## config.mk

```make
export PLATFORM = asap7
export DESIGN_NAME = start_screen_anim
export DESIGN_NICKNAME = d
export VERILOG_FILES = /design/src/rtl/start_screen_anim.sv
export SDC_FILE = /design/constraint.sdc
export NUM_CORES = 1
export LEC_CHECK = 0
export ABC_AREA = 1
export BUFFER_PORTS_ARGS = -buffer_cell BUFx2_ASAP7_75t_R
export CAP_MARGIN = 5
export CORE_ASPECT_RATIO = 0.9
export CORE_MARGIN = 1.2
export CORE_UTILIZATION = 64
export CORNER = BC
export DETAILED_ROUTE_END_ITERATION = 8
export GPL_TIMING_DRIVEN = 0
export PLACE_DENSITY = 0.87
export SLEW_MARGIN = 20
export SYNTH_ARGS = -nofsm -noshare
export SYNTH_HDL_FRONTEND = slang
export SYNTH_SLANG_ARGS = --single-unit
```

## constraint.sdc

```tcl
# times in ps, capacitances in fF
create_clock -name clk -period 570 [get_ports clk]
set_input_delay 28.5 -clock clk [delete_from_list [all_inputs] [get_ports clk]]
set_output_delay 28.5 -clock clk [all_outputs]
set_load 1 [all_outputs]
```

## src/rtl/start_screen_anim.sv

```systemverilog
// Start screen for the 96x64 RGB565 OLED: coloured wires, blinking title, wire
// selection cursor and a confirm flash that ends in a one-cycle start_game pulse.
module start_screen_anim #(
    parameter int NUM_WIRES      = 5,
    parameter int WIRE_X0        = 3,
    parameter int WIRE_PITCH     = 6,
    parameter int WIRE_W         = 2,
    parameter int CURSOR_Y0      = 58,
    parameter int BLINK_FRAMES   = 30,
    parameter int CONFIRM_FRAMES = 16
) (
    input  logic        clk,
    input  logic        rst_n,
    input  logic        frame_tick,
    input  logic [6:0]  x,
    input  logic [5:0]  y,
    input  logic        title_px,
    input  logic        btn_left,
    input  logic        btn_right,
    input  logic        btn_start,
    input  logic        restart,
    output logic [15:0] pixel_data,
    output logic [2:0]  sel_wire,
    output logic        start_game,
    output logic        screen_active
);

    typedef enum logic [1:0] {
        ST_ATTRACT,
        ST_SELECT,
        ST_CONFIRM,
        ST_DONE
    } state_t;

    localparam int              CNT_W        = 16;
    localparam logic [CNT_W-1:0] BLINK_LAST   = CNT_W'(BLINK_FRAMES - 1);
    localparam logic [CNT_W-1:0] CONFIRM_LAST = CNT_W'(CONFIRM_FRAMES - 1);
    localparam logic [2:0]       SEL_LAST     = 3'(NUM_WIRES - 1);

    state_t           state_q, state_d;
    logic [2:0]       sel_wire_q, sel_wire_d;
    logic [CNT_W-1:0] blink_cnt_q, blink_cnt_d;
    logic [CNT_W-1:0] frame_cnt_q, frame_cnt_d;
    logic             title_visible_q, title_visible_d;
    logic             btn_left_q, btn_right_q, btn_start_q;
    logic [15:0]      pixel_data_q, pixel_data_d;
    logic             start_game_q, start_game_d;
    logic             screen_active_q, screen_active_d;

    logic             left_edge, right_edge, start_edge, any_edge;
    logic             hit_valid, sel_hit, cursor_row;
    logic [2:0]       hit_idx;

    function automatic logic [15:0] wire_colour(input logic [2:0] idx);
        case (idx)
            3'd0:    return 16'hFC0D;
            3'd1:    return 16'hF800;
            3'd2:    return 16'h001F;
            3'd3:    return 16'hFD20;
            3'd4:    return 16'h07E0;
            3'd5:    return 16'hFFE0;
            3'd6:    return 16'h07FF;
            default: return 16'h801F;
        endcase
    endfunction

    function automatic logic in_wire(input logic [6:0] px, input int idx);
        int left;
        left = WIRE_X0 + idx * WIRE_PITCH;
        return (int'(px) >= left) && (int'(px) <= left + WIRE_W - 1);
    endfunction

    assign left_edge  = btn_left  & ~btn_left_q;
    assign right_edge = btn_right & ~btn_right_q;
    assign start_edge = btn_start & ~btn_start_q;
    assign any_edge   = left_edge | right_edge | start_edge;

    // Pixel path: lowest-index wire wins if wires ever overlap.
    always_comb begin
        hit_valid = 1'b0;
        hit_idx   = 3'd0;
        for (int i = NUM_WIRES - 1; i >= 0; i--) begin
            if (in_wire(x, i)) begin
                hit_valid = 1'b1;
                hit_idx   = 3'(i);
            end
        end
        sel_hit    = in_wire(x, int'(sel_wire_q));
        cursor_row = int'(y) >= CURSOR_Y0;

        pixel_data_d = 16'h0000;
        if (state_q == ST_DONE) begin
            pixel_data_d = 16'h0000;
        end else if (title_px && title_visible_q) begin
            pixel_data_d = 16'hFFFF;
        end else if (state_q == ST_SELECT && sel_hit && cursor_row) begin
            pixel_data_d = 16'hFFFF;
        end else if (state_q == ST_CONFIRM && sel_hit) begin
            pixel_data_d = frame_cnt_q[2] ? 16'h0000 : wire_colour(sel_wire_q);
        end else if (hit_valid) begin
            pixel_data_d = wire_colour(hit_idx);
        end
    end

    always_comb begin
        state_d         = state_q;
        sel_wire_d      = sel_wire_q;
        blink_cnt_d     = blink_cnt_q;
        frame_cnt_d     = frame_cnt_q;
        title_visible_d = title_visible_q;
        start_game_d    = 1'b0;

        case (state_q)
            ST_ATTRACT: begin
                if (frame_tick) begin
                    if (blink_cnt_q == BLINK_LAST) begin
                        blink_cnt_d     = '0;
                        title_visible_d = ~title_visible_q;
                    end else begin
                        blink_cnt_d = blink_cnt_q + CNT_W'(1);
                    end
                end
                // The waking press only leaves attract mode; it does not move the cursor.
                if (any_edge) begin
                    state_d         = ST_SELECT;
                    title_visible_d = 1'b1;
                end
            end
            ST_SELECT: begin
                if (start_edge) begin
                    state_d     = ST_CONFIRM;
                    frame_cnt_d = '0;
                end else if (right_edge && !left_edge) begin
                    sel_wire_d = (sel_wire_q == SEL_LAST) ? 3'd0 : sel_wire_q + 3'd1;
                end else if (left_edge && !right_edge) begin
                    sel_wire_d = (sel_wire_q == 3'd0) ? SEL_LAST : sel_wire_q - 3'd1;
                end
            end
            ST_CONFIRM: begin
                if (frame_tick) begin
                    if (frame_cnt_q == CONFIRM_LAST) begin
                        start_game_d = 1'b1;
                        state_d      = ST_DONE;
                    end else begin
                        frame_cnt_d = frame_cnt_q + CNT_W'(1);
                    end
                end
            end
            default: begin
                if (restart) begin
                    state_d         = ST_ATTRACT;
                    blink_cnt_d     = '0;
                    frame_cnt_d     = '0;
                    title_visible_d = 1'b1;
                end
            end
        endcase

        screen_active_d = (state_d != ST_DONE);
    end

    always_ff @(posedge clk) begin
        if (!rst_n) begin
            state_q         <= ST_ATTRACT;
            sel_wire_q      <= 3'd0;
            blink_cnt_q     <= '0;
            frame_cnt_q     <= '0;
            title_visible_q <= 1'b1;
            btn_left_q      <= 1'b0;
            btn_right_q     <= 1'b0;
            btn_start_q     <= 1'b0;
            pixel_data_q    <= 16'h0000;
            start_game_q    <= 1'b0;
            screen_active_q <= 1'b1;
        end else begin
            state_q         <= state_d;
            sel_wire_q      <= sel_wire_d;
            blink_cnt_q     <= blink_cnt_d;
            frame_cnt_q     <= frame_cnt_d;
            title_visible_q <= title_visible_d;
            btn_left_q      <= btn_left;
            btn_right_q     <= btn_right;
            btn_start_q     <= btn_start;
            pixel_data_q    <= pixel_data_d;
            start_game_q    <= start_game_d;
            screen_active_q <= screen_active_d;
        end
    end

    assign pixel_data    = pixel_data_q;
    assign sel_wire      = sel_wire_q;
    assign start_game    = start_game_q;
    assign screen_active = screen_active_q;

endmodule

```

## asap7_excerpts/config.mk

```make
# Some lines of asap7/config.mk
# The design's config.mk overrides what is set with ?=.
export DONT_USE_CELLS          = *x1p*_ASAP7* *xp*_ASAP7*
export DONT_USE_CELLS          += SDF* ICG*
export MIN_ROUTING_LAYER       ?= M2
export MIN_CLK_ROUTING_LAYER   ?= M4
export MAX_ROUTING_LAYER       ?= M7
```

## asap7_excerpts/tech.lef

```lef
# Some lines of asap7/lef/asap7_tech_1x_201209.lef
LAYER M1
  TYPE ROUTING ;
  DIRECTION VERTICAL ;
  PITCH 0.036 ;
  WIDTH 0.018 ;
END M1
LAYER M2
  TYPE ROUTING ;
  DIRECTION HORIZONTAL ;
  WIDTH 0.018 ;
  PITCH 0.045 0.036 ;
END M2
LAYER M3
  TYPE ROUTING ;
  DIRECTION VERTICAL ;
  PITCH 0.036 ;
  WIDTH 0.018 ;
END M3
LAYER M4
  TYPE ROUTING ;
  DIRECTION HORIZONTAL ;
  PITCH 0.048 ;
  WIDTH 0.024 ;
END M4
LAYER M5
  TYPE ROUTING ;
  DIRECTION VERTICAL ;
  PITCH 0.048 ;
  WIDTH 0.024 ;
END M5
LAYER M6
  TYPE ROUTING ;
  DIRECTION HORIZONTAL ;
  PITCH 0.064 ;
  WIDTH 0.032 ;
END M6
LAYER M7
  TYPE ROUTING ;
  DIRECTION VERTICAL ;
  PITCH 0.064 ;
  WIDTH 0.032 ;
  TYPE ROUTING ;
  DIRECTION VERTICAL ;
END M7
# Some lines of asap7/lef/asap7sc7p5t_28_R_1x_220121a.lef
SITE asap7sc7p5t
  CLASS CORE ;
  SIZE 0.054 BY 0.270 ;
END asap7sc7p5t
```

## asap7_excerpts/setRC.tcl

```tcl
# Some lines of asap7/setRC.tcl
# Resistance in kohm and capacitance in fF, per um of wire. Final timing uses extracted values instead.
set_layer_rc -layer M2 -resistance 4.62311E-02 -capacitance 1.84542E-01
set_layer_rc -layer M3 -resistance 3.63251E-02 -capacitance 1.53955E-01
set_layer_rc -layer M4 -resistance 2.03083E-02 -capacitance 1.89434E-01
set_layer_rc -layer M5 -resistance 1.93005E-02 -capacitance 1.71593E-01
set_layer_rc -layer M6 -resistance 1.18619E-02 -capacitance 1.76146E-01
set_layer_rc -layer M7 -resistance 1.25311E-02 -capacitance 1.47030E-01
set_wire_rc -signal -resistance 3.23151E-02 -capacitance 1.73323E-01
set_wire_rc -clock -resistance 5.13971E-02 -capacitance 1.44549E-01
```

## asap7_excerpts/cells.lib

```liberty
/* Parts of the Liberty data used for synthesis and timing (excerpt, values as in the source).
   Cells: for some kinds of gate, the type with the most instances after synthesis (run 1). It also
   covers part of the worst setup path after layout (run 1). Some of that path's arcs have their
   delay table, with only the index points near the path's slews and loads. Where several tables fit
   an arc's edges, the slowest sets its delay; tables that set no delay on this path are left out.
   The other tables are samples, cut to their first index points. All files have the units and
   conditions of the first. Other cells, attributes and tables are omitted. */
/* asap7/lib/NLDM/asap7sc7p5t_AO_RVT_FF_nldm_211120.lib.gz */
library (asap7sc7p5t_AO_RVT_FF_nldm_211120) {
  delay_model : table_lookup;
  capacitive_load_unit (1,ff);
  leakage_power_unit : "1pW";
  time_unit : "1ps";
  voltage_unit : "1V";
  nom_temperature : 0;
  nom_voltage : 0.77;
  operating_conditions (PVT_0P77V_0C) {
    process : 1;
    temperature : 0;
    voltage : 0.77;
  }
  lu_table_template (delay_template_7x7_x1) {
    variable_1 : input_net_transition;
    variable_2 : total_output_net_capacitance;
  }
  cell (AOI21x1_ASAP7_75t_R) {
    area : 0.11664;
    leakage_power () {
      value : 80.7926;
    }
    pin (Y) {
      direction : output;
      function : "(!A1 * !B) + (!A2 * !B)";
      timing () {
        related_pin : "A2";
        timing_sense : negative_unate;
        timing_type : combinational;
        cell_rise (delay_template_7x7_x1) {
          index_1 ("20, 40");
          index_2 ("0.72, 1.44");
          values ( \
            "10.5845, 12.7651", \
            "13.1869, 15.8286" \
          );
        }
      }
    }
    pin (A1) {
      direction : input;
      capacitance : 1.23979;
    }
    pin (A2) {
      direction : input;
      capacitance : 1.08977;
    }
    pin (B) {
      direction : input;
      capacitance : 1.24162;
    }
  }
}
/* asap7/lib/NLDM/asap7sc7p5t_INVBUF_RVT_FF_nldm_220122.lib.gz */
library (asap7sc7p5t_INVBUF_RVT_FF_nldm_211120) {
  lu_table_template (delay_template_7x7_x1) {
    variable_1 : input_net_transition;
    variable_2 : total_output_net_capacitance;
  }
  cell (BUFx6f_ASAP7_75t_R) {
    area : 0.1458;
    pin (Y) {
      direction : output;
      function : "A";
      timing () {
        related_pin : "A";
        timing_sense : positive_unate;
        timing_type : combinational;
        cell_rise (delay_template_7x7_x1) {
          index_1 ("5, 10, 20");
          index_2 ("5.76, 11.52");
          values ( \
            "12.8783, 15.8158", \
            "14.4453, 17.3573", \
            "17.0001, 19.9247" \
          );
        }
      }
    }
    pin (A) {
      direction : input;
      capacitance : 1.33316;
    }
  }
  cell (INVx1_ASAP7_75t_R) {
    area : 0.04374;
    leakage_power () {
      value : 32.6162;
    }
    pin (Y) {
      direction : output;
      function : "!A";
    }
    pin (A) {
      direction : input;
      capacitance : 0.683716;
    }
  }
  cell (INVx6_ASAP7_75t_R) {
    area : 0.11664;
    pin (Y) {
      direction : output;
      function : "!A";
      timing () {
        related_pin : "A";
        timing_sense : negative_unate;
        timing_type : combinational;
        cell_fall (delay_template_7x7_x1) {
          index_1 ("10, 20, 40");
          index_2 ("5.76, 11.52, 23.04");
          values ( \
            "6.56404, 9.11547, 13.6997", \
            "8.30547, 11.6861, 16.925", \
            "10.4255, 14.952, 21.8546" \
          );
        }
      }
    }
    pin (A) {
      direction : input;
      capacitance : 3.86653;
    }
  }
}
/* asap7/lib/NLDM/asap7sc7p5t_OA_RVT_FF_nldm_211120.lib.gz */
library (asap7sc7p5t_OA_RVT_FF_nldm_211120) {
  lu_table_template (delay_template_7x7_x1) {
    variable_1 : input_net_transition;
    variable_2 : total_output_net_capacitance;
  }
  cell (OAI21x1_ASAP7_75t_R) {
    area : 0.11664;
    pin (Y) {
      direction : output;
      function : "(!A1 * !A2) + (!B)";
      timing () {
        related_pin : "A1";
        timing_sense : negative_unate;
        timing_type : combinational;
        cell_rise (delay_template_7x7_x1) {
          index_1 ("10, 20");
          index_2 ("2.88, 5.76, 11.52");
          values ( \
            "14.7337, 22.0504, 36.7651", \
            "17.9575, 25.3339, 39.8842" \
          );
        }
      }
    }
    pin (A1) {
      direction : input;
      capacitance : 1.23921;
    }
    pin (A2) {
      direction : input;
      capacitance : 1.07892;
    }
    pin (B) {
      direction : input;
      capacitance : 1.37889;
    }
  }
}
/* asap7/lib/NLDM/asap7sc7p5t_SIMPLE_RVT_FF_nldm_211120.lib.gz */
library (asap7sc7p5t_SIMPLE_RVT_FF_nldm_250407) {
  lu_table_template (delay_template_7x7) {
    variable_1 : input_net_transition;
    variable_2 : total_output_net_capacitance;
  }
  cell (FAx1_ASAP7_75t_R) {
    area : 0.20412;
    pin (CON) {
      direction : output;
      function : "(!A * !B) + (!A * !CI) + (!B * !CI)";
      timing () {
        related_pin : "CI";
        timing_sense : negative_unate;
        timing_type : combinational;
        when : "(!A * B)";
        cell_rise (delay_template_7x7) {
          index_1 ("5, 10, 20");
          index_2 ("0.72, 1.44, 2.88, 5.76");
          values ( \
            "13.4748, 17.357, 24.9282, 39.8634", \
            "14.9002, 18.8075, 26.4331, 41.4159", \
            "17.9819, 21.8717, 29.5052, 44.5427" \
          );
        }
      }
    }
    pin (SN) {
      direction : output;
      function : "(A * B * !CI) + (A * !B * CI) + (!A * B * CI) + (!A * !B * !CI)";
    }
    pin (A) {
      direction : input;
      capacitance : 2.04328;
    }
    pin (B) {
      direction : input;
      capacitance : 2.24198;
    }
    pin (CI) {
      direction : input;
      capacitance : 1.65129;
    }
  }
  cell (NAND2x1_ASAP7_75t_R) {
    area : 0.08748;
    cell_leakage_power : 73.0228;
    leakage_power () {
      value : 73.0228;
    }
    pin (Y) {
      direction : output;
      function : "(!A) + (!B)";
      timing () {
        related_pin : "B";
        timing_sense : negative_unate;
        timing_type : combinational;
        cell_fall (delay_template_7x7) {
          index_1 ("10, 20, 40");
          index_2 ("1.44, 2.88, 5.76");
          values ( \
            "8.04685, 11.0664, 16.9149", \
            "9.95867, 13.8238, 19.9753", \
            "12.2779, 17.3905, 25.3686" \
          );
        }
      }
    }
    pin (A) {
      direction : input;
      capacitance : 1.07898;
    }
    pin (B) {
      direction : input;
      capacitance : 1.08055;
    }
  }
  cell (NOR2x1_ASAP7_75t_R) {
    area : 0.08748;
    cell_leakage_power : 45.8729;
    leakage_power () {
      value : 45.8729;
    }
    pin (Y) {
      direction : output;
      function : "(!A * !B)";
    }
    pin (A) {
      direction : input;
      capacitance : 1.08944;
    }
    pin (B) {
      direction : input;
      capacitance : 1.10419;
    }
  }
}
/* asap7/lib/NLDM/asap7sc7p5t_SEQ_RVT_FF_nldm_220123.lib */
library (asap7sc7p5t_SEQ_RVT_FF_nldm_220123) {
  lu_table_template (delay_template_7x7) {
    variable_1 : input_net_transition;
    variable_2 : total_output_net_capacitance;
  }
  power_lut_template (passive_power_template_7x1) {
    variable_1 : input_transition_time;
  }
  cell (DFFHQNx1_ASAP7_75t_R) {
    area : 0.2916;
    leakage_power () {
      value : 150.698;
    }
    pin (QN) {
      direction : output;
      function : "IQN";
      timing () {
        related_pin : "CLK";
        timing_sense : non_unate;
        timing_type : rising_edge;
        cell_rise (delay_template_7x7) {
          index_1 ("20, 40, 80");
          index_2 ("1.44, 2.88");
          values ( \
            "41.225, 46.6707", \
            "44.9369, 50.3807", \
            "49.7606, 55.2055" \
          );
        }
      }
    }
    pin (CLK) {
      direction : input;
      capacitance : 0.52201;
      internal_power () {
        when : "(!D * !QN)";
        fall_power (passive_power_template_7x1) {
          index_1 ("5, 10, 20");
          values ( \
            "0.729938, 0.724046, 0.718802" \
          );
        }
      }
    }
    pin (D) {
      direction : input;
      capacitance : 0.62135;
    }
    ff (IQN,IQNN) {
      clocked_on : "CLK";
      next_state : "!D";
    }
  }
}
```

# Cells and area after synthesis (run 1), for the excerpt's cell types

Instances and area:

| cell type        | number | total area (µm²) |
|---|---|---|
| INVx1            | 64     | 2.799 |
| NAND2x1          | 53     | 4.636 |
| DFFHQNx1         | 50     | 14.580 |
| NOR2x1           | 39     | 3.412 |
| AOI21x1          | 26     | 3.033 |
| OAI21x1          | 16     | 1.866 |
| BUFx6f           | 5      | 0.729 |
| FAx1             | 1      | 0.204 |
| INVx6            | 1      | 0.117 |
| other types (35) | 178    | 20.616 |
| all cells        | 433    | 51.992 |

# Worst setup path after layout (run 1), arc by arc

With extracted wires. A load is pins plus wire; the timer also models wire resistance, so a delay can differ from the table's value at that load.

Path kind: register to register
Launch clock arrival: 43.7 ps

Arcs:

| cell type | timing arc | transitions  | wire delay to the input (ps) | input transition (ps) | load (fF) | arc delay (ps) |
|---|---|---|---|---|---|---|
| DFFHQNx1  | CLK to QN  | rise to rise | 0.0                          | 35.8                  | 1.53      | 44.4 |
| BUFx6f    | A to Y     | rise to rise | 0.1                          | 17.9                  | 9.55      | 18.1 |
| INVx6     | A to Y     | rise to fall | 0.5                          | 13.7                  | 7.19      | 7.7 |
| FAx1      | CI to CON  | fall to rise | 0.6                          | 10.3                  | 2.19      | 22.8 |
| FAx1      | CON to SN  | rise to fall | 0.0                          | 42.2                  | 0.74      | 14.1 |
| INVx1     | A to Y     | fall to rise | 0.1                          | 24.4                  | 3.11      | 17.7 |
| XOR2x2    | B to Y     | rise to rise | 0.5                          | 24.2                  | 2.42      | 31.0 |
| NOR2x1    | B to Y     | rise to fall | 0.1                          | 12.1                  | 2.12      | 11.2 |
| OAI21x1   | A1 to Y    | fall to rise | 0.3                          | 19.2                  | 4.22      | 21.0 |
| NAND2x1   | B to Y     | rise to fall | 0.3                          | 31.5                  | 3.13      | 16.2 |
| OAI21x1   | A2 to Y    | fall to rise | 0.6                          | 22.6                  | 6.69      | 26.9 |
| AOI21x1   | B to Y     | rise to fall | 0.7                          | 45.8                  | 2.35      | 16.6 |
| AOI21x1   | A2 to Y    | fall to rise | 0.1                          | 21.9                  | 0.74      | 10.9 |

Arrival: 306.3 ps
Required time: 602.0 ps
Path slack: 295.6 ps

==> metrics, run 1 <==
die area=130 sq um; clk_skew=5.80 ps; setup TNS=0 ps; clock root cell=BUFx2; Reg2Reg Launch Point=sel_wire[2]; CTS tree=done; Routed Antenna Nets=0; Hold WS=4.01 ps; M4 WL post-DR=84 microns; Worst path slowest cell=DFFHQNx1; # DRC=0; ys flop type=DFFHQNx1; DR iter-0 viols=51; hold depth=3; CP cell instances=BUFx6f > INVx6 > FAx1 > INVx1 > XOR2x2 > NOR2x1 > OAI21x1 > NAND2x1 > OAI21x1 > AOI21x1 > AOI21x1; cell taking the most area after synthesis=DFFHQNx1; area growth from synthesis to layout=10.7%; Hold Crit Class=in -> reg; htree depth=2; xor/xnor share of the synthesized area=1.29%; hold buffer count at cts=3; via count=3596; Initial Util=65.7%; compound-cell area share of the yosys netlist=21.3%; Syn Nets=455; Syn Area/Cell=0.120 sq um; CTS Sinks=50; Max Buffers Root-to-Sink=2; unrepaired setup endpoints after global routing=false; nets=504; vias in the first global route=3482; # setup viols final=0; M2 wire length=361 microns; core area=79.1 sq um; status=completed; MaxCap Viol Count=0; Reg2Reg Setup Slack=296 ps; I/O Buffers=39; Worst Setup End Kind=flip-flop; Yosys warning total=1; DR vias/cell=6.60; synth unique cells=44; worst skew pair latency=45 ps; Cells after DPL=534; postcts setup bufs=0; hold path startpoint=title_px; Hold Crit Endpoint=pixel_data[10]; worst slew pin tran=52.6 ps; fin. max-slew vios=0; startpoint types=flip-flop; asr flop ratio synth=0%; Tmin final=274 ps; max layer used=M5; largest family of logic cells by synthesized area=simple AND/OR/NAND/NOR gates; fin cells=545; critical path class=reg -> reg; post-synthesis adder-cell area fraction=0.393%; routed wire length=874 microns; Synth Instances=433; top post-synthesis cells by area=DFFHQNx1 28%, NAND2x1 8.9%, NOR2x1 6.6%; pwr dens=5040 nW/um^2; post-synth top area share=28.0%; final critical-path share of the clock period=48.1%; row count=31; total global-route track usage=8.54%; Max-slew headroom=83.6%; worst r2r dst=pixel_data[15]; clock slew at reported path FFs=36 ps; Fin. Hold Viols=0; total inserted antenna cells=0; Die Ht=11.0 microns; Ports=42; Reg2Reg Depth=11; Synth Register Bits=50; Worst VDD drop=1990 uV; FILL cells=429; DR WL M3=405 microns; Synth Cell Area=52.0 sq um; leakage=0.0357 uW; crit-path max FO=8; TritonCTS Buffers=5; total iterations of the first detailed-routing run=4; Arr. time, crit path=306 ps; DP Wirelength=727 microns; die width=11.9 microns; grt ovf=0; first-pass GRT wire length=1.50 mm; crit-path max cell delay=44 ps; Worst EP required=602 ps; simple-gate share of the synthesized area=38.7%; routed len/inst=1.60 microns; GP Congestion=0.578; register area share after synthesis=28.0%; share of layout cells above drive strength 1=31.3%; Max Freq=3640 MHz; largest net degree at the start of global routing=18; post-cts sizing count=0
-- stage by stage --
step	total power, uW	setup slack, ps	instance area, sq um	utilization (%)
final	290	296	57.5	72.7
after floorplan	213	319	52.0	-
after detailed placement	229	302	56.6	71.6
after global routing	298	285	57.5	72.7
after CTS	291	297	57.5	72.7
after global placement	228	305	56.6	71.6
-- worst max path at each step --
stage | startpoint | to | slack (ps) | cells past startpoint
2_1_floorplan | sel_wire[1] | pixel_data[14] | 319 | 10
3_3_place_gp | sel_wire[1] | pixel_data[14] | 305 | 10
3_5_place_dp | sel_wire[1] | pixel_data[15] | 302 | 10
4_1_cts | sel_wire[1] | pixel_data[15] | 297 | 10
5_1_grt | sel_wire[1] | pixel_data[14] | 285 | 10
6_report | sel_wire[2] | pixel_data[15] | 296 | 11
-- cell families after synthesis --
| kind of cell | count (synthesis) |
|---|---|
| DFF | 50 |
| buffers and inverters | 91 |
| and+or+nand+nor | 188 |
| xor gates and xnor gates | 4 |
| AOI/OAI and AO/OA | 99 |
| adders and majority gates | 1 |
-- critical path, delay by kind of cell, from the launching register on --
kind            cells  cell delay (ps)
simple gates        2               27
flops               1               44
xor+xnor            1               31
buf+inv             3               43
fa+ha+maj           1               37
compound gates      4               75
-- sequential cells by signal (all words and copies together) (netlist names) --
register / cells
blink_cnt_q: 16
btn_left_q: 1
btn_right_q: 1
btn_start_q: 1
frame_cnt_q: 16
pixel_data: 7
screen_active: 1
sel_wire: 3
start_game: 1
state_q: 2
title_visible_q: 1
-- cell usage in the layout, fill, tap and decap left out, types with 2 or more instances in the layout --
master | netlist | layout
AOI22x1 | 2 | 2
NOR2x2 | 9 | 9
OAI21x1 | 16 | 16
NOR3x1 | 4 | 4
OR4x1 | 5 | 5
AND2x4 | 2 | 2
INVx2 | 2 | 2
AO21x2 | 2 | 2
OA211x2 | 5 | 5
AOI221x1 | 2 | 2
AND3x1 | 21 | 21
AND2x2 | 22 | 22
NAND2x1 | 53 | 53
INVx1 | 64 | 64
NOR3x2 | 2 | 2
NOR2x1 | 39 | 39
NAND2x2 | 7 | 7
INVx6 | 1 | 3
BUFx6f | 5 | 5
AOI21x1 | 26 | 26
OA21x2 | 15 | 15
XOR2x1 | 2 | 2
INVx3 | 2 | 3
NAND3x1 | 9 | 9
AO21x1 | 25 | 25
BUFx2 | 14 | 61
DFFHQNx1 | 50 | 50
NAND3x2 | 5 | 5
AND4x1 | 7 | 7
-- power by group --
group / leakage (uW) / switching [uW] / internal, uW
clock: 0.000462 / 48.4 / 16.9
sequential: 0.00812 / 3.15 / 137
combinational: 0.0271 / 48.1 / 35.6
-- metal layers --
layer	track usage [%]	vias up
M6	0	0
M5	1.82	0
M1	-	1482
M3	16.1	179
M4	2.54	30
M2	21.1	1905
M7	0	-
-- cells in the mapped netlist (2+ instances only) --
master and number:
AND3x1 21, INVx3 2, NOR3x2 2, INVx2 2, AND2x2 22, AND4x1 7
AND2x4 2, OAI21x1 16, NOR3x1 4, AOI221x1 2, OA21x2 15, BUFx2 14
NAND3x1 9, XOR2x1 2, AO21x2 2, OA211x2 5, INVx1 64, NOR2x2 9
NOR2x1 39, AO21x1 25, AOI21x1 26, NAND3x2 5, NAND2x1 53, OR4x1 5
DFFHQNx1 50, NAND2x2 7, AOI22x1 2, BUFx6f 5
-- layout make-up --
class	instances	area [sq um]	area share (%)
timing repair buffer	42	3.06	5.32
clock inverter	3	0.306	0.532
tap	62	1.81	3.14
multi-input combinational	292	32.0	55.7
clock buffer	5	0.365	0.634
sequential	50	14.6	25.3
buffer	21	2.10	3.65
inverter	70	3.27	5.68
No activity file was read; power rests on OpenSTA's default activity.
==> run 2, diff against run 1 <==
- ABC_AREA: 1 -> 0
- CORE_UTILIZATION: 64 -> 53
- PLACE_DENSITY: 0.87 -> 0.78
- clock period: 570 -> 230 ps (I/O delays scaled with it)
==> run 2 against run 1 <==
The flow now finishes with violations (setup timing). Sequential power up 140%. Cell count is 1.8% lower. Hold slack got worse by 2.3 ps. Die area rose by 4.8%. Count of clock-buffer cells in the layout up 1. Sequential share of layout area rose by 0.42 points. Sequential cell count is the same. Core utilization fell by 5.1 points. Clock skew fell by 0.48 ps. Wire length is 9.7% higher. Setup slack got worse by 330 ps. Power grew to 2.5 times the previous value. Highest routed layer unchanged.
==> metrics, run 2 <==
status=finished, violations left; failing checks=setup timing; unrepaired setup endpoints after global routing=true; Arr. time, crit path=303 ps; Worst VDD drop=5380 uV; TritonCTS Buffers=5; Yosys warning total=1; worst slew pin tran=61.5 ps; Tmin final=266 ps; DP Wirelength=678 microns; hold depth=3; Max Freq=3760 MHz; M2 wire length=353 microns; CTS tree=done; total global-route track usage=8.32%; max layer used=M5; htree depth=2; Reg2Reg Depth=8; Syn Area/Cell=0.123 sq um; clock root cell=BUFx2; Worst Setup End Kind=flip-flop; DR WL M3=494 microns; core area=84.0 sq um; MaxCap Viol Count=0; clock slew at reported path FFs=38 ps; setup TNS=-272 ps; area growth from synthesis to layout=24.3%; multi-input logic area=28.0 sq um; cell taking the most area after synthesis=DFFHQNx1; Worst EP required=267 ps; final critical-path share of the clock period=116%; top cells by instance count after synthesis=50 x DFFHQNx1, 37 x INVx1, 28 x AND3x1; worst r2r dst=pixel_data[8]; crit-path max FO=7; clk_skew=5.31 ps; Synth Register Bits=50; post-synth top area share=31.9%; row count=32; register area share after synthesis=31.9%; GP Congestion=0.566; die area=137 sq um; worst skew pair latency=45 ps; Max-slew headroom=80.8%; ys flop type=DFFHQNx1; share of layout cells above drive strength 1=49.3%; Reg area=14.6 sq um; die width=12.2 microns; Fin. Hold Viols=0; Reg2Reg Launch Point=sel_wire[2]; Ports=42; nets=492; pwr dens=12800 nW/um^2; most common cell after layout, fill and taps aside=BUFx2; Hold Crit Endpoint=pixel_data[10]; grt ovf=0; Die Ht=11.2 microns; synth unique cells=37; routed wire length=959 microns; vias in the first global route=3453; total inserted antenna cells=0; M4 WL post-DR=89 microns; I/O Buffers=36; Max Buffers Root-to-Sink=2; pre-CTS setup slack=-84.9 ps; most common cell in the netlist=DFFHQNx1; DR iter-0 viols=69; critical path class=reg -> reg; Synth Cell Area=45.7 sq um; Initial Util=54.4%; via count=3812; most frequent cells in the layout=69 x BUFx2, 47 x DFFHQNx1, 45 x BUFx3, 33 x INVx1, 28 x AND3x1; total iterations of the first detailed-routing run=4; asr flop ratio synth=0%; Reg2Reg Setup Slack=-36 ps; hold path startpoint=title_px; Hold Crit Class=in -> reg; routed len/inst=1.79 microns; first-pass GRT wire length=1.51 mm; FILL cells=434; largest net degree at the start of global routing=18; fin. max-slew vios=0; DR vias/cell=7.13; Synth Instances=372; leakage=0.0403 uW; # DRC=0; Final WS setup=-36.1 ps; # setup viols final=13; top post-synthesis cells by area=DFFHQNx1 32%, OA21x2 6.0%, AND3x1 5.4%; Crit. Startpoint=sel_wire[2]; startpoint types=flip-flop; Routed Antenna Nets=0; Syn Nets=394; post-layout util=67.6%; CTS Sinks=50
run 2: cell count changes after synthesis, moves of 10 or more:
cell	delta
NAND2x1	-30
INVx1	-27
NOR2x1	-20
AOI21x1	-16
OA21x2	+12
OR2x2	+11
OR3x1	+11
AND4x1	+10
AO21x1	-10
run 2: stage by stage:
step	hold slack, ps	cells	area [sq um]	power, uW
floorplan	11.0	372	46.0	467
global placement	29.1	472	50.5	494
detailed placement	29.3	472	50.5	496
CTS	2.88	519	55.4	716
global route	1.26	535	56.8	742
finish	1.73	535	56.8	725
run 2: worst max path at each step:
stage,cells past startpoint,endpoint,slack [ps]
floorplan,8,pixel_data[15],-63
global placement,8,pixel_data[8],-85
detailed placement,8,pixel_data[8],-85
CTS,8,pixel_data[8],-39
global route,9,pixel_data[3],-41
finish,8,pixel_data[8],-36
run 2: where the power goes:
group	internal, uW	switching, uW	total [uW]
clock	97.1	122	219
sequential	336	5.27	341
combinational	83.8	81.5	165
total	517	209	725
run 2: final cells by class:
type	instances	share of cell area, %
well taps	64	3.29
plain buffers	22	3.11
multi-input cells	262	49.3
repair buffers	92	13.3
inverters	37	3.06
clock buffers	6	1.41
flip-flops and latches	50	25.8
clock inverters	2	0.745
run 2: per-layer routing:
metal | up-vias | GRT usage, %
M6 | 0 | 0
M1 | 1497 | -
M4 | 29 | 1.74
M5 | 0 | 1.71
M7 | - | 0
M2 | 2047 | 18.4
M3 | 239 | 18.1
run 2: worst max-delay path, cell delays in order (launching register included):
cell and delay [ps]:
DFFHQNx2 52, INVx4 8, FAx1 56, AO32x1 27
OR5x1 32, NOR3x1 12, OA21x2 25, AND4x1 26
OA31x2 20
run 2: what timing repair did:
action,CTS,global route
gates resized for setup,11,4
pin swaps,24,22
hold buffers,9,0
endpoints found under the setup margin,24,24
setup buffers,30,18
endpoints found under the hold margin,7,0
run 2: kinds of logic after synthesis:
kind of cell,share of synthesized area [%]
AND/OR/NAND/NOR,31.6
AO/OA/AOI/OAI,23.2
buffers and inverters,7.41
flip-flops,31.9
XOR/XNOR,4.21
adder cells (fa/ha/maj),1.60
==> run 3, diff against run 2 <==
- HOLD_SLACK_MARGIN: default -> 12.0
- MAX_ROUTING_LAYER: default -> M5
==> run 3 against run 2 <==
The run still ends with setup timing unresolved. Clock power hardly changed. First-iteration DRC count is 4.3% lower. Wire length increased by 2.1%. Core utilization is 1.0 points higher. Clock skew increased by 0.13 ps. Sequential share of layout area decreased by 0.39 points. Non-clock buffer count grew 12. Maximum frequency rose by 0.51%. Critical endpoint unchanged. Largest cell class unchanged.
==> metrics, run 3 (synthesis gave the netlist of run 2 again) <==
clock root cell=BUFx2; share of layout cells above drive strength 1=50.5%; pre-CTS setup slack=-85.0 ps; CP top delay family=compound AO/OA/AOI/OAI gates; area growth from synthesis to layout=26.2%; total global-route track usage=11.0%; largest net degree at the start of global routing=18; Combinational Power Share=23.2%; vias in the first global route=3511; routed wire length=979 microns; most common cell after layout, fill and taps aside=BUFx2; net switching power=211 uW; crit-path max FO=7; leakage=0.0409 uW; CTS tree=done; multi-input logic area=28.0 sq um; critical path class=reg -> reg; Clock power frac=30.1%; pwr dens=12700 nW/um^2; htree depth=2; # DRC=0; Sw Share=28.9%; core area=84.0 sq um; total inserted antenna cells=0; Ports=42; Reg area=14.6 sq um; die width=12.2 microns; Hold Crit Class=in -> reg; most frequent cells in the layout=81 x BUFx2, 47 x DFFHQNx1, 45 x BUFx3, 33 x INVx1, 28 x AND3x1; CP cell instances=INVx3 > FAx1 > AO32x1 > OR5x1 > NOR3x1 > OA21x2 > AND4x1 > OA31x2; P_int=520 uW; DP Wirelength=678 microns; Worst VDD drop=5300 uV; TritonCTS Buffers=5; Critical path buffers and inverters=1; DR vias/cell=6.99; Final WS setup=-34.8 ps; worst skew pair latency=46 ps; clock slew at reported path FFs=38 ps; GP Congestion=0.610; startpoint types=flip-flop; die area=137 sq um; Worst path slowest cell=FAx1; clk_skew=5.44 ps; Worst Setup End Kind=flip-flop; post-layout util=68.6%; via count=3825; Max Freq=3780 MHz; first-pass GRT wire length=1.54 mm; total iterations of the first detailed-routing run=4; Routed Antenna Nets=0; Max Buffers Root-to-Sink=2; Arr. time, crit path=302 ps; MaxCap Viol Count=0; unrepaired setup endpoints after global routing=true; FILL cells=435; Max-slew headroom=81.0%; final critical-path share of the clock period=115%; Tmin final=265 ps; I/O Buffers=36; Initial Util=54.4%; DR iter-0 viols=66; worst slew pin tran=60.9 ps; # setup viols final=13; row count=32; fin. max-slew vios=0; failing checks=setup timing; status=finished, violations left; Seq pwr share=46.7%; total power=730 uW; CTS Sinks=50; Fin. Hold Viols=0; grt ovf=0; Worst EP required=267 ps; nets=504; Die Ht=11.2 microns; Hold WS=12.8 ps; crit-path max cell delay=54 ps; routed len/inst=1.79 microns
[run 3: cell types whose count changed in the layout (fill, tap and decap cells not counted), sizes merged]
| cell | previous run | this run |
|---|---|---|
| BUF | 120 | 132 |
[run 3: final timing paths]
kind	to	slack (ps)	startpoint	cells past startpoint
max	pixel_data[8]	-35	sel_wire[1]	8
min	pixel_data[4]	13	x[3]	4
max reg2reg	pixel_data[8]	-35	sel_wire[1]	8
min reg2reg	blink_cnt_q[14]	48	blink_cnt_q[14]	2
[run 3: layout make-up]
class | instances | area share, %
Buffer | 22 | 3.06
Timing Repair Buffer | 104 | 14.6
Clock buffer | 6 | 1.39
Clock inverter | 2 | 0.733
Sequential cell | 50 | 25.4
Multi-Input combinational cell | 262 | 48.6
Inverter | 37 | 3.01
Tap cell | 64 | 3.24
[run 3: worst min-delay path: cells and delay by family]
family          cells  cell delay (ps)
simple gates        1               16
compound gates      2               28
buf+inv             1               16
[run 3: power groups by stage]
| stage | logic [uW] | registers [uW] | clock network (uW) |
|---|---|---|---|
| global placement | 141 | 353 | 0 |
| CTS | 163 | 341 | 217 |
| floorplan | 114 | 353 | 0 |
| global route | 177 | 341 | 229 |
| detailed placement | 143 | 353 | 0 |
| finish | 170 | 341 | 220 |
[run 3: per-stage QoR]
| stage | cell area (sq um) | std cells | setup TNS [ps] |
|---|---|---|---|
| after CTS | 56.3 | 531 | -341 |
| after floorplan | 46.0 | 372 | -539 |
| after global placement | 50.5 | 472 | -822 |
| final | 57.6 | 547 | -256 |
| after detailed placement | 50.5 | 472 | -837 |
| after global routing | 57.6 | 547 | -334 |
[run 3: what timing repair did]
item	4_1_cts	5_1_grt
hold buffers	21	0
setup endpoints to repair	24	24
pin swaps	24	22
gates resized for setup	11	4
setup buffers	30	18
endpoints found under the hold margin	35	0
[run 3: routing by layer]
| metal | wire [microns] | vias to the layer above | track usage [%] | share of wire (%) |
|---|---|---|---|---|
| M7 | 0 | - | - | 0 |
| M1 | - | 1521 | - | - |
| M5 | 32 | 0 | 1.80 | 3.3 |
| M4 | 94 | 34 | 1.71 | 9.6 |
| M2 | 358 | 2013 | 18.8 | 37 |
| M6 | 0 | 0 | - | 0 |
| M3 | 493 | 257 | 18.4 | 50 |
